### src/rtl/fpu_mem_pkg.sv
// Shared definitions for the FPU memory-side blocks.
//   pf_state_t : line prefetcher control states
//   LINE_BITS  : width of one DRAM line (64 bytes)
//   LINE_SHIFT : log2 of the line size in bytes
package fpu_mem_pkg;

  localparam int LINE_BITS  = 512;
  localparam int LINE_SHIFT = 6;

  typedef enum logic [1:0] {
    PF_IDLE      = 2'd0,
    PF_FETCH     = 2'd1,
    PF_WAIT_DONE = 2'd2
  } pf_state_t;

endpackage

### src/rtl/line_fifo.sv
// Circular FIFO holding whole lines for the prefetcher.
//   clk, rst_n : clock, synchronous active-low reset
//   push, din  : write din at the tail (ignored when full)
//   pop        : advance the head (ignored when empty)
//   dout       : head entry, all zeros when empty
//   count      : occupancy 0..DEPTH
//   full/empty : occupancy flags
module line_fifo #(
  parameter int WIDTH = 513,
  parameter int DEPTH = 4,
  localparam int PW = $clog2(DEPTH),
  localparam int CW = PW + 1
) (
  input  logic             clk,
  input  logic             rst_n,
  input  logic             push,
  input  logic             pop,
  input  logic [WIDTH-1:0] din,
  output logic [WIDTH-1:0] dout,
  output logic [CW-1:0]    count,
  output logic             full,
  output logic             empty
);

  localparam logic [CW-1:0] DEPTH_C = CW'(DEPTH);
  localparam logic [CW-1:0] ONE_C   = CW'(1);
  localparam logic [PW-1:0] PINC_C  = PW'(1);

  logic [WIDTH-1:0] mem_q [DEPTH];
  logic [PW-1:0]    wr_ptr_q, wr_ptr_d;
  logic [PW-1:0]    rd_ptr_q, rd_ptr_d;
  logic [CW-1:0]    count_q, count_d;
  logic             push_ok_s, pop_ok_s;

  assign full      = (count_q == DEPTH_C);
  assign empty     = (count_q == {CW{1'b0}});
  assign count     = count_q;
  assign push_ok_s = push && !full;
  assign pop_ok_s  = pop && !empty;

  // Pointer and occupancy next-state; DEPTH is a power of two so pointers wrap naturally.
  always_comb begin
    wr_ptr_d = wr_ptr_q;
    rd_ptr_d = rd_ptr_q;
    count_d  = count_q;
    if (push_ok_s) begin
      wr_ptr_d = wr_ptr_q + PINC_C;
    end else begin
      wr_ptr_d = wr_ptr_q;
    end
    if (pop_ok_s) begin
      rd_ptr_d = rd_ptr_q + PINC_C;
    end else begin
      rd_ptr_d = rd_ptr_q;
    end
    case ({push_ok_s, pop_ok_s})
      2'b10:   count_d = count_q + ONE_C;
      2'b01:   count_d = count_q - ONE_C;
      default: count_d = count_q;
    endcase
  end

  // Pointer and occupancy registers.
  always_ff @(posedge clk) begin
    if (!rst_n) begin
      wr_ptr_q <= {PW{1'b0}};
      rd_ptr_q <= {PW{1'b0}};
      count_q  <= {CW{1'b0}};
    end else begin
      wr_ptr_q <= wr_ptr_d;
      rd_ptr_q <= rd_ptr_d;
      count_q  <= count_d;
    end
  end

  // Line storage; contents are don't-care until written, so no reset is needed.
  always_ff @(posedge clk) begin
    if (push_ok_s) begin
      mem_q[wr_ptr_q] <= din;
    end
  end

  // Head read; forced to zero when empty so stale lines never leak out.
  always_comb begin
    if (empty) begin
      dout = {WIDTH{1'b0}};
    end else begin
      dout = mem_q[rd_ptr_q];
    end
  end

endmodule

### src/rtl/fpu_line_prefetch.sv
// Read-side line prefetcher between the FPU datapath and the FPU DMA.
// Accepts {base address, line count}, requests that many 64-byte lines from
// the DMA and buffers them in a line FIFO drained by a valid/ready stream.
//   cmd_*            : command from the FPU sequencer
//   request, rd_wr, address, request_size, fpu_ready, write_data : to DMA
//   dram_ready, request_done, read_data                          : from DMA
//   line_valid/ready/data/last : drain stream to the FPU
//   ovf_err          : sticky, a line arrived while the FIFO was full
module fpu_line_prefetch
  import fpu_mem_pkg::*;
#(
  parameter int ADDR_WIDTH = 32,
  parameter int DEPTH      = 4,
  parameter int SIZE_WIDTH = 8
) (
  input  logic                  clk,
  input  logic                  rst_n,
  input  logic                  cmd_valid,
  output logic                  cmd_ready,
  input  logic [ADDR_WIDTH-1:0] cmd_addr,
  input  logic [SIZE_WIDTH-1:0] cmd_lines,
  output logic                  request,
  output logic                  rd_wr,
  output logic [ADDR_WIDTH-1:0] address,
  output logic [SIZE_WIDTH-1:0] request_size,
  output logic                  fpu_ready,
  output logic [LINE_BITS-1:0]  write_data,
  input  logic                  dram_ready,
  input  logic                  request_done,
  input  logic [LINE_BITS-1:0]  read_data,
  output logic                  line_valid,
  input  logic                  line_ready,
  output logic [LINE_BITS-1:0]  line_data,
  output logic                  line_last,
  output logic                  ovf_err
);

  localparam int CW = $clog2(DEPTH) + 1;
  localparam logic [CW-1:0]         DEPTH_C = CW'(DEPTH);
  localparam logic [CW-1:0]         TWO_C   = CW'(2);
  localparam logic [SIZE_WIDTH-1:0] ONE_C   = SIZE_WIDTH'(1);

  pf_state_t             state_q, state_d;
  logic [ADDR_WIDTH-1:0] addr_q, addr_d;
  logic [SIZE_WIDTH-1:0] size_q, size_d;
  logic [SIZE_WIDTH-1:0] rcv_cnt_q, rcv_cnt_d;
  logic                  ovf_q, ovf_d;

  logic                  push_req_s;
  logic                  last_s;
  logic                  fifo_push_s;
  logic                  fifo_pop_s;
  logic [LINE_BITS:0]    fifo_dout_s;
  logic [CW-1:0]         fifo_count_s;
  logic                  fifo_full_s;
  logic                  fifo_empty_s;
  logic [CW-1:0]         free_s;
  logic                  addr_lo_unused_s;

  // Sub-line address bits are deliberately discarded.
  assign addr_lo_unused_s = ^cmd_addr[LINE_SHIFT-1:0];

  assign free_s = DEPTH_C - fifo_count_s;

  // Control FSM: next state, latched command and DMA handshake outputs.
  always_comb begin
    state_d    = state_q;
    addr_d     = addr_q;
    size_d     = size_q;
    rcv_cnt_d  = rcv_cnt_q;
    cmd_ready  = 1'b0;
    request    = 1'b0;
    fpu_ready  = 1'b0;
    push_req_s = 1'b0;
    last_s     = 1'b0;
    case (state_q)
      PF_IDLE: begin
        cmd_ready = 1'b1;
        if (cmd_valid && (cmd_lines != {SIZE_WIDTH{1'b0}})) begin
          addr_d    = {cmd_addr[ADDR_WIDTH-1:LINE_SHIFT], {LINE_SHIFT{1'b0}}};
          size_d    = cmd_lines;
          rcv_cnt_d = {SIZE_WIDTH{1'b0}};
          state_d   = PF_FETCH;
        end else begin
          // Zero-length commands are accepted and simply dropped.
          state_d = PF_IDLE;
        end
      end
      PF_FETCH: begin
        request = 1'b1;
        // Keep one slot spare for a line the DMA may already have in flight.
        fpu_ready = (free_s >= TWO_C);
        if (dram_ready) begin
          push_req_s = 1'b1;
          last_s     = (rcv_cnt_q == (size_q - ONE_C));
          rcv_cnt_d  = rcv_cnt_q + ONE_C;
          if (last_s) begin
            state_d = PF_WAIT_DONE;
          end else begin
            state_d = PF_FETCH;
          end
        end else begin
          state_d = PF_FETCH;
        end
      end
      PF_WAIT_DONE: begin
        if (request_done) begin
          state_d = PF_IDLE;
        end else begin
          state_d = PF_WAIT_DONE;
        end
      end
      default: begin
        state_d = PF_IDLE;
      end
    endcase
  end

  // Overflow is a push attempt against a full FIFO; the line is dropped.
  always_comb begin
    fifo_push_s = push_req_s && !fifo_full_s;
    fifo_pop_s  = line_valid && line_ready;
    if (push_req_s && fifo_full_s) begin
      ovf_d = 1'b1;
    end else begin
      ovf_d = ovf_q;
    end
  end

  // Control state registers.
  always_ff @(posedge clk) begin
    if (!rst_n) begin
      state_q   <= PF_IDLE;
      addr_q    <= {ADDR_WIDTH{1'b0}};
      size_q    <= {SIZE_WIDTH{1'b0}};
      rcv_cnt_q <= {SIZE_WIDTH{1'b0}};
      ovf_q     <= 1'b0;
    end else begin
      state_q   <= state_d;
      addr_q    <= addr_d;
      size_q    <= size_d;
      rcv_cnt_q <= rcv_cnt_d;
      ovf_q     <= ovf_d;
    end
  end

  line_fifo #(
    .WIDTH (LINE_BITS + 1),
    .DEPTH (DEPTH)
  ) u_line_fifo (
    .clk   (clk),
    .rst_n (rst_n),
    .push  (fifo_push_s),
    .pop   (fifo_pop_s),
    .din   ({last_s, read_data}),
    .dout  (fifo_dout_s),
    .count (fifo_count_s),
    .full  (fifo_full_s),
    .empty (fifo_empty_s)
  );

  assign rd_wr        = 1'b0;
  assign write_data   = {LINE_BITS{1'b0}};
  assign address      = addr_q;
  assign request_size = size_q;
  assign ovf_err      = ovf_q;
  assign line_valid   = !fifo_empty_s;
  assign line_data    = fifo_dout_s[LINE_BITS-1:0];
  assign line_last    = fifo_dout_s[LINE_BITS];

endmodule

### config.mk
export PLATFORM = asap7
export DESIGN_NAME = fpu_line_prefetch
export DESIGN_NICKNAME = d
export VERILOG_FILES = /design/src/rtl/fpu_mem_pkg.sv /design/src/rtl/line_fifo.sv /design/src/rtl/fpu_line_prefetch.sv
export SDC_FILE = /design/constraint.sdc
export NUM_CORES = 2
export LEC_CHECK = 0
export BUFFER_PORTS_ARGS = -buffer_cell BUFx2_ASAP7_75t_R
export CAP_MARGIN = 20
export CORE_ASPECT_RATIO = 0.75
export CORE_MARGIN = 1.5
export CORE_UTILIZATION = 46
export CORNER = TC
export DETAILED_ROUTE_END_ITERATION = 6
export PLACE_DENSITY = 0.68
export SLEW_MARGIN = 20
export SYNTH_ARGS = -nofsm -noshare
export SYNTH_HDL_FRONTEND = slang
export SYNTH_SLANG_ARGS = --single-unit
### constraint.sdc
# times in ps, capacitances in fF
create_clock -name clk -period 370 [get_ports clk]
set_clock_uncertainty 15 [all_clocks]
set_input_delay 37 -clock clk [delete_from_list [all_inputs] [get_ports clk]]
set_output_delay 37 -clock clk [all_outputs]
set_load 2 [all_outputs]
After elaboration in Yosys (flattened, before gate mapping)
Memory sizes are Yosys's and may differ from the RTL's. A register that Yosys moved wholly into a read port is not among the register bits. Cells that the tools add are included.

$add $sub $neg: 7. $lt $le $gt $ge: 1. Equal/unequal tests: 8. Mux-type cells: 21. Reductions and logical operators: 15.

Operators with widths (count): $mux W513 (1); $mux W8 (2); $pmux W8 S2 (1); $mux W1 (10); $mux W2 (5); $add A8 B1 Y8 const B (1); $eq A8 B8 Y1 (1); $reduce_bool A8 Y1 (1); $sub A8 B1 Y8 const B (1); $logic_and A1 B1 Y1 (6); $pmux W2 S3 (1); $pmux W3 S2 (1); $add A2 B1 Y2 const B (2); $eq A2 B1 Y1 const B (2); $eq A2 B2 Y1 const B (2); $ne A2 B2 Y1 const B (2); $reduce_bool A2 Y1 (2); $add A3 B1 Y3 const B (1); $eq A3 B3 Y1 const B (1); $ge A3 B2 Y1 const B (1); $logic_not A3 Y1 (1); $reduce_and A3 Y1 (1); $sub A3 B1 Y3 const B (1); $sub A3 B3 Y3 const A (1); other kinds (3) (4).

Register bits: 52. Memory bits (writable): 2052. Input port bits: 558. Output and inout bits: 1071. Word-level logic and storage cells: 61. Memories kept: 1.

Memories: u_line_fifo.mem_q (depth 4, width 513, rd ports 1, clocked after memory_dff 1, write ports 1, RTL line line_fifo.sv:29) `logic [WIDTH-1:0] mem_q [DEPTH];`.

Depth between registers and ports, before layout
Depth after elaboration: 6. Mapped depth: 9. Gate-level depth less buffers: 5.

Hierarchy
From an unflattened synthesis, not the netlist that was laid out.

Cells, all modules: 11539. Area, all modules: 1450.637 um^2.

Modules (own cells, without submodules): line_fifo (times used 1, cells each 10775, area each 1381.849 um^2, sequential area each 600.988 um^2); fpu_line_prefetch (times used 1, cells each 764, area each 68.788 um^2, sequential area each 13.122 um^2).

Worst setup path before layout
No wires, ideal clock.

Path kind: reg-to-reg. Start point: register state_q[0]. End point: memory u_line_fifo.mem_q[3][483]. Setup time: 17.1 ps. Arrival time: 282.8 ps. Required time: 337.9 ps. Setup slack: 55.2 ps. Stages on the path, launching flop included: 10. Path buffers: 5. Clock period less this slack: 314.8 ps. Path through: DFFHQNx1 INVx2 AND3x4 BUFx6f AND4x2 BUFx12f BUFx12f BUFx12f BUFx4f AO21x2.

Longest elaborated chain between the ends: 6.

RTL lines: start: declaration (RTL line fpu_line_prefetch.sv:43) `pf_state_t state_q, state_d;`; start signal: assignment (RTL line fpu_line_prefetch.sv:139) `state_q <= state_d;`; $eq A2 B1 Y1 (RTL line fpu_line_prefetch.sv:76) `case (state_q)`; $mux W1 (RTL line fpu_line_prefetch.sv:76); $logic_and A1 B1 Y1 (RTL line fpu_line_prefetch.sv:121) `fifo_push_s = push_req_s && !fifo_full_s;`; $logic_and A1 B1 Y1 (RTL line line_fifo.sv:38) `assign push_ok_s = push && !full;`; $mux W1 (RTL line line_fifo.sv:78) `if (push_ok_s) begin`; $mux W1 (not written as such) (RTL line line_fifo.sv:79) `mem_q[wr_ptr_q] <= din;`; end: declaration (RTL line line_fifo.sv:29).

Every way passes these cells.

==> summary.txt <==
Die
  – Chip Height: between 50 and 60 um
  – Count of boundary I/O pins: 1,629
  – Die width: approximately 67 um
  – Placeable core region: slightly above 3000 um^2
  – Number of rows created at floorplan: between 150 and 200
  – Initial core utilization: 0.462
  – Die ar.: about 3500 um^2

Global route
  – Global-route congestion overflow total: 0
  – Via count of the first global-routing pass: ~100k
  – All-Layer GR Usage: 0.126
  – Maximum number of pins on one net before global-route repair: about 90
  – First-pass GRT wire length: 56,400 um

Final layout
  – Antenna diodes: 0
  – Share of post-route cells with drive strength above 1: 0.444
  – Register cell area after layout: between 600 and 700 um^2
  – Multi-input combinational cell area: around 650 um^2
  – Final layout net count: between 15,000 and 20,000
  – Finished layout cell area: 1820 um^2
  – Number of standard cells in the layout, taps in and fillers out: about 16,000
  – # fillers: between 10,000 and 15,000
  – Most frequent cells in the layout: BUFx2 (4,186), DFFHQNx1 (2,104), NOR2x1 (2,053)
  – Layout-stage area growth over the synthesis result: 27.1%
  – Most frequent standard cell in the layout excluding fill and tap cells: BUFx2

Hold path
  – Min-delay worst type: input pin to register

Logic synthesis
  – Yosys warnings: 1
  – Yosys top cell by area: DFFHQNx1
  – #FFs+latches synth: 2,106
  – Post-synth top area share: 0.429
  – Most instantiated flip-flop cell in the synthesis netlist: DFFHQNx1
  – Sequential element share of the synthesized area: 0.429
  – Mean instance size in the synthesized netlist: between 0.1 and 0.15 um^2
  – Cell types with the largest area share after synthesis: DFFHQNx1 (43%), NOR2x1 (13%), AO21x1 (11%)
  – Post-synth cell types: 35
  – Post-Syn Area: between 1000 and 1500 um^2
  – Instance count of the mapped netlist: roughly 11,000
  – Fraction of registers with async set/reset: 0

Placed design
  – Count of placed standard cells including taps: around 13,000
  – Area of placed instances: approximately 1500 um^2
  – HPWL reported at the end of detailed placement: between 20,000 and 30,000 um
  – Number of buffer cells added on primary ports: around 1,100
  – Routability Congestion: roughly 0.58
  – Worst setup slack after placement: -8.60 ps

STA
  – Max-slew headroom at the worst pin: 0.388
  – Sum of negative setup slack: -42,667 ps
  – Max Clk Rate: around 2100 MHz
  – Unrepaired setup endpoints after global routing: true
  – Transition time of the tightest slew-check pin: 196 ps
  – Max-slew violation total from the final report: 0
  – Final cycle utilization of the critical path: 1.30
  – Worst slack on hold paths: a little over 8 ps
  – Number of endpoints failing setup at the final stage: between 500 and 600
  – Number of endpoints with negative hold slack in the final report: 0
  – Min Clock Period, post-route: 479 ps
  – Final worst setup slack: -109 ps

Pwr
  – Highest ir drop seen on vdd: ~0.0084 V
  – Leak pwr: about 1800 nW
  – Power per standard cell area: ~13,000 nW/um^2

Detailed routing
  – Starting DRT DRC Count: between 2,000 and 3,000
  – Drt drc: 0
  – Wirelength, routed: roughly 39,000 um
  – Routed vias: ~110k
  – Via density per instance: a little over 7
  – Number of antenna-violating nets in the routed design: 0
  – Routed length per placed instance: roughly 2.4 um
  – Detailed-routing iteration count for the pre-antenna-repair pass: 4

CTS
  – Clk pin slew, worst setup/hold paths: 18 ps
  – Clock Root Buffer: BUFx16f
  – Clock buffers created by TritonCTS: ~110
  – Clock tree from TritonCTS: built
  – CTS max path bufs: 3
  – Clock insertion delay at the later pin of the skew report: between 100 and 150 ps
  – H-tree lvl count: 3
  – Sink Count: about 2,100

Run
  – Maximum capacitance violations: 0

Worst setup path
  – Classification of the worst setup path: register to primary output
  – Startpoint Class: register
  – Delay-heaviest family, CP: compound AO/OA/AOI/OAI gates
  – Worst-path cell with the longest stage delay: DFFHQNx3
  – Sequence of cells on the critical path: BUFx6f, INVx8, BUFx12f, OA211x2, OA21x2, BUFx2
  – Number of buffers and inverters on the critical path: 4
  – Max Fanout on Critical Path: 51
  – Worst EP required: 318 ps
  – Data arrival time of the worst path: 427 ps
  – Category of the worst setup path capture point: primary output
  – Slowest cell delay on critical path: about 74 ps

Run status
  – Failing checks: negative setup slack
  – Run status: finished with violations
-- power by group --
part / switching, mW / internal, mW / leakage (nW)
Sequential: 1.14 / 9.11 / 467
Clock: 2.49 / 3.75 / 103
Combinational: 2.49 / 3.84 / 1220
-- final cells by class --
| cell class | instances | share of cell area |
|---|---|---|
| clock buffers | 168 | 0.0335 |
| flip-flops and latches | 2106 | 0.338 |
| clock inverters | 33 | 0.00293 |
| repair buffers | 4835 | 0.224 |
| well taps | 536 | 0.00859 |
| inverters | 1075 | 0.0259 |
| tie cells | 519 | 0.0125 |
| multi-input cells | 6847 | 0.355 |
-- final timing paths --
check                            startpoint                   endpoint  slack (ps)  depth (start not counted)
hold / removal               read_data[358]  u_line_fifo.mem_q[1][358]           8                          6
setup / recovery                   register             line_data[288]        -109                          6
hold reg to reg   u_line_fifo.mem_q[3][402]  u_line_fifo.mem_q[3][402]          56                          2
setup reg to reg       u_line_fifo.count[0]  u_line_fifo.mem_q[2][445]         -21                          8
-- state kept, by name (all words and copies together) (netlist names), named ones only --
register              count
u_line_fifo.mem_q      2052
address                  26
rcv_cnt_q                 8
request_size              8
u_line_fifo.count         3
state_q                   2
u_line_fifo.rd_ptr_q      2
u_line_fifo.wr_ptr_q      2
ovf_err                   1
-- cells in the mapped netlist (9+ instances only) --
library cell / instances
NAND2x1: 1034
AND2x2: 15
BUFx12f: 35
AO21x1: 1880
OA211x2: 1061
OA21x2: 520
INVx1: 1074
NOR2x1: 2053
AO21x2: 210
AND4x1: 10
AND3x1: 9
BUFx3: 114
BUFx4f: 78
BUFx6f: 171
DFFHQNx1: 2106
BUFx2: 999
-- layer usage --
metal | routed length, um | share of wire | vias to the layer above | global-route usage
M1 | - | - | 44300 | -
M2 | 13200 | 0.34 | 60900 | 0.266
M3 | 19500 | 0.50 | 7466 | 0.263
M4 | 4070 | 0.10 | 1632 | 0.0355
M5 | 2260 | 0.058 | 8 | 0.0483
M6 | 7 | 0.00018 | 2 | 0.000246
M7 | 0 | 0 | - | 0
-- per-stage QoR --
step / power, mW / utilization
final: 22.8 / 0.588
after global routing: 23.4 / 0.588
after CTS: 22.6 / 0.569
after detailed placement: 15.9 / 0.476
after global placement: 15.8 / 0.476
after floorplan: 15.0 / -
-- timing repair --
| item | CTS | global route |
|---|---|---|
| gates cloned | 63 | 33 |
| resized for setup | 445 | 166 |
| pin swaps | 80 | 75 |
| endpoints found under the hold margin | 2106 | 505 |
| endpoints found under the setup margin | 515 | 658 |
| hold buffers | 2575 | 607 |
| setup buffers | 31 | 36 |
-- logic make-up (layout without fill, tap and decap cells) --
kind of cell / count (synthesis) / count (layout) / share of synthesized area
AOI/OAI and AO/OA: 3683 / 3683 / 0.255
xor gates and xnor gates: 15 / 15 / 0.00168
DFF: 2106 / 2106 / 0.429
buffers and inverters: 2472 / 6111 / 0.121
and+or+nand+nor: 3149 / 3149 / 0.193
other: 1 / 519 / 0.0000306
-- worst min-delay path, cell delays in order --
cell and delay (ps):
BUFx2 16, BUFx2 18, BUFx2 19, BUFx2 18, BUFx2 20, AO21x1 21
(Power assumes the default switching activity.)
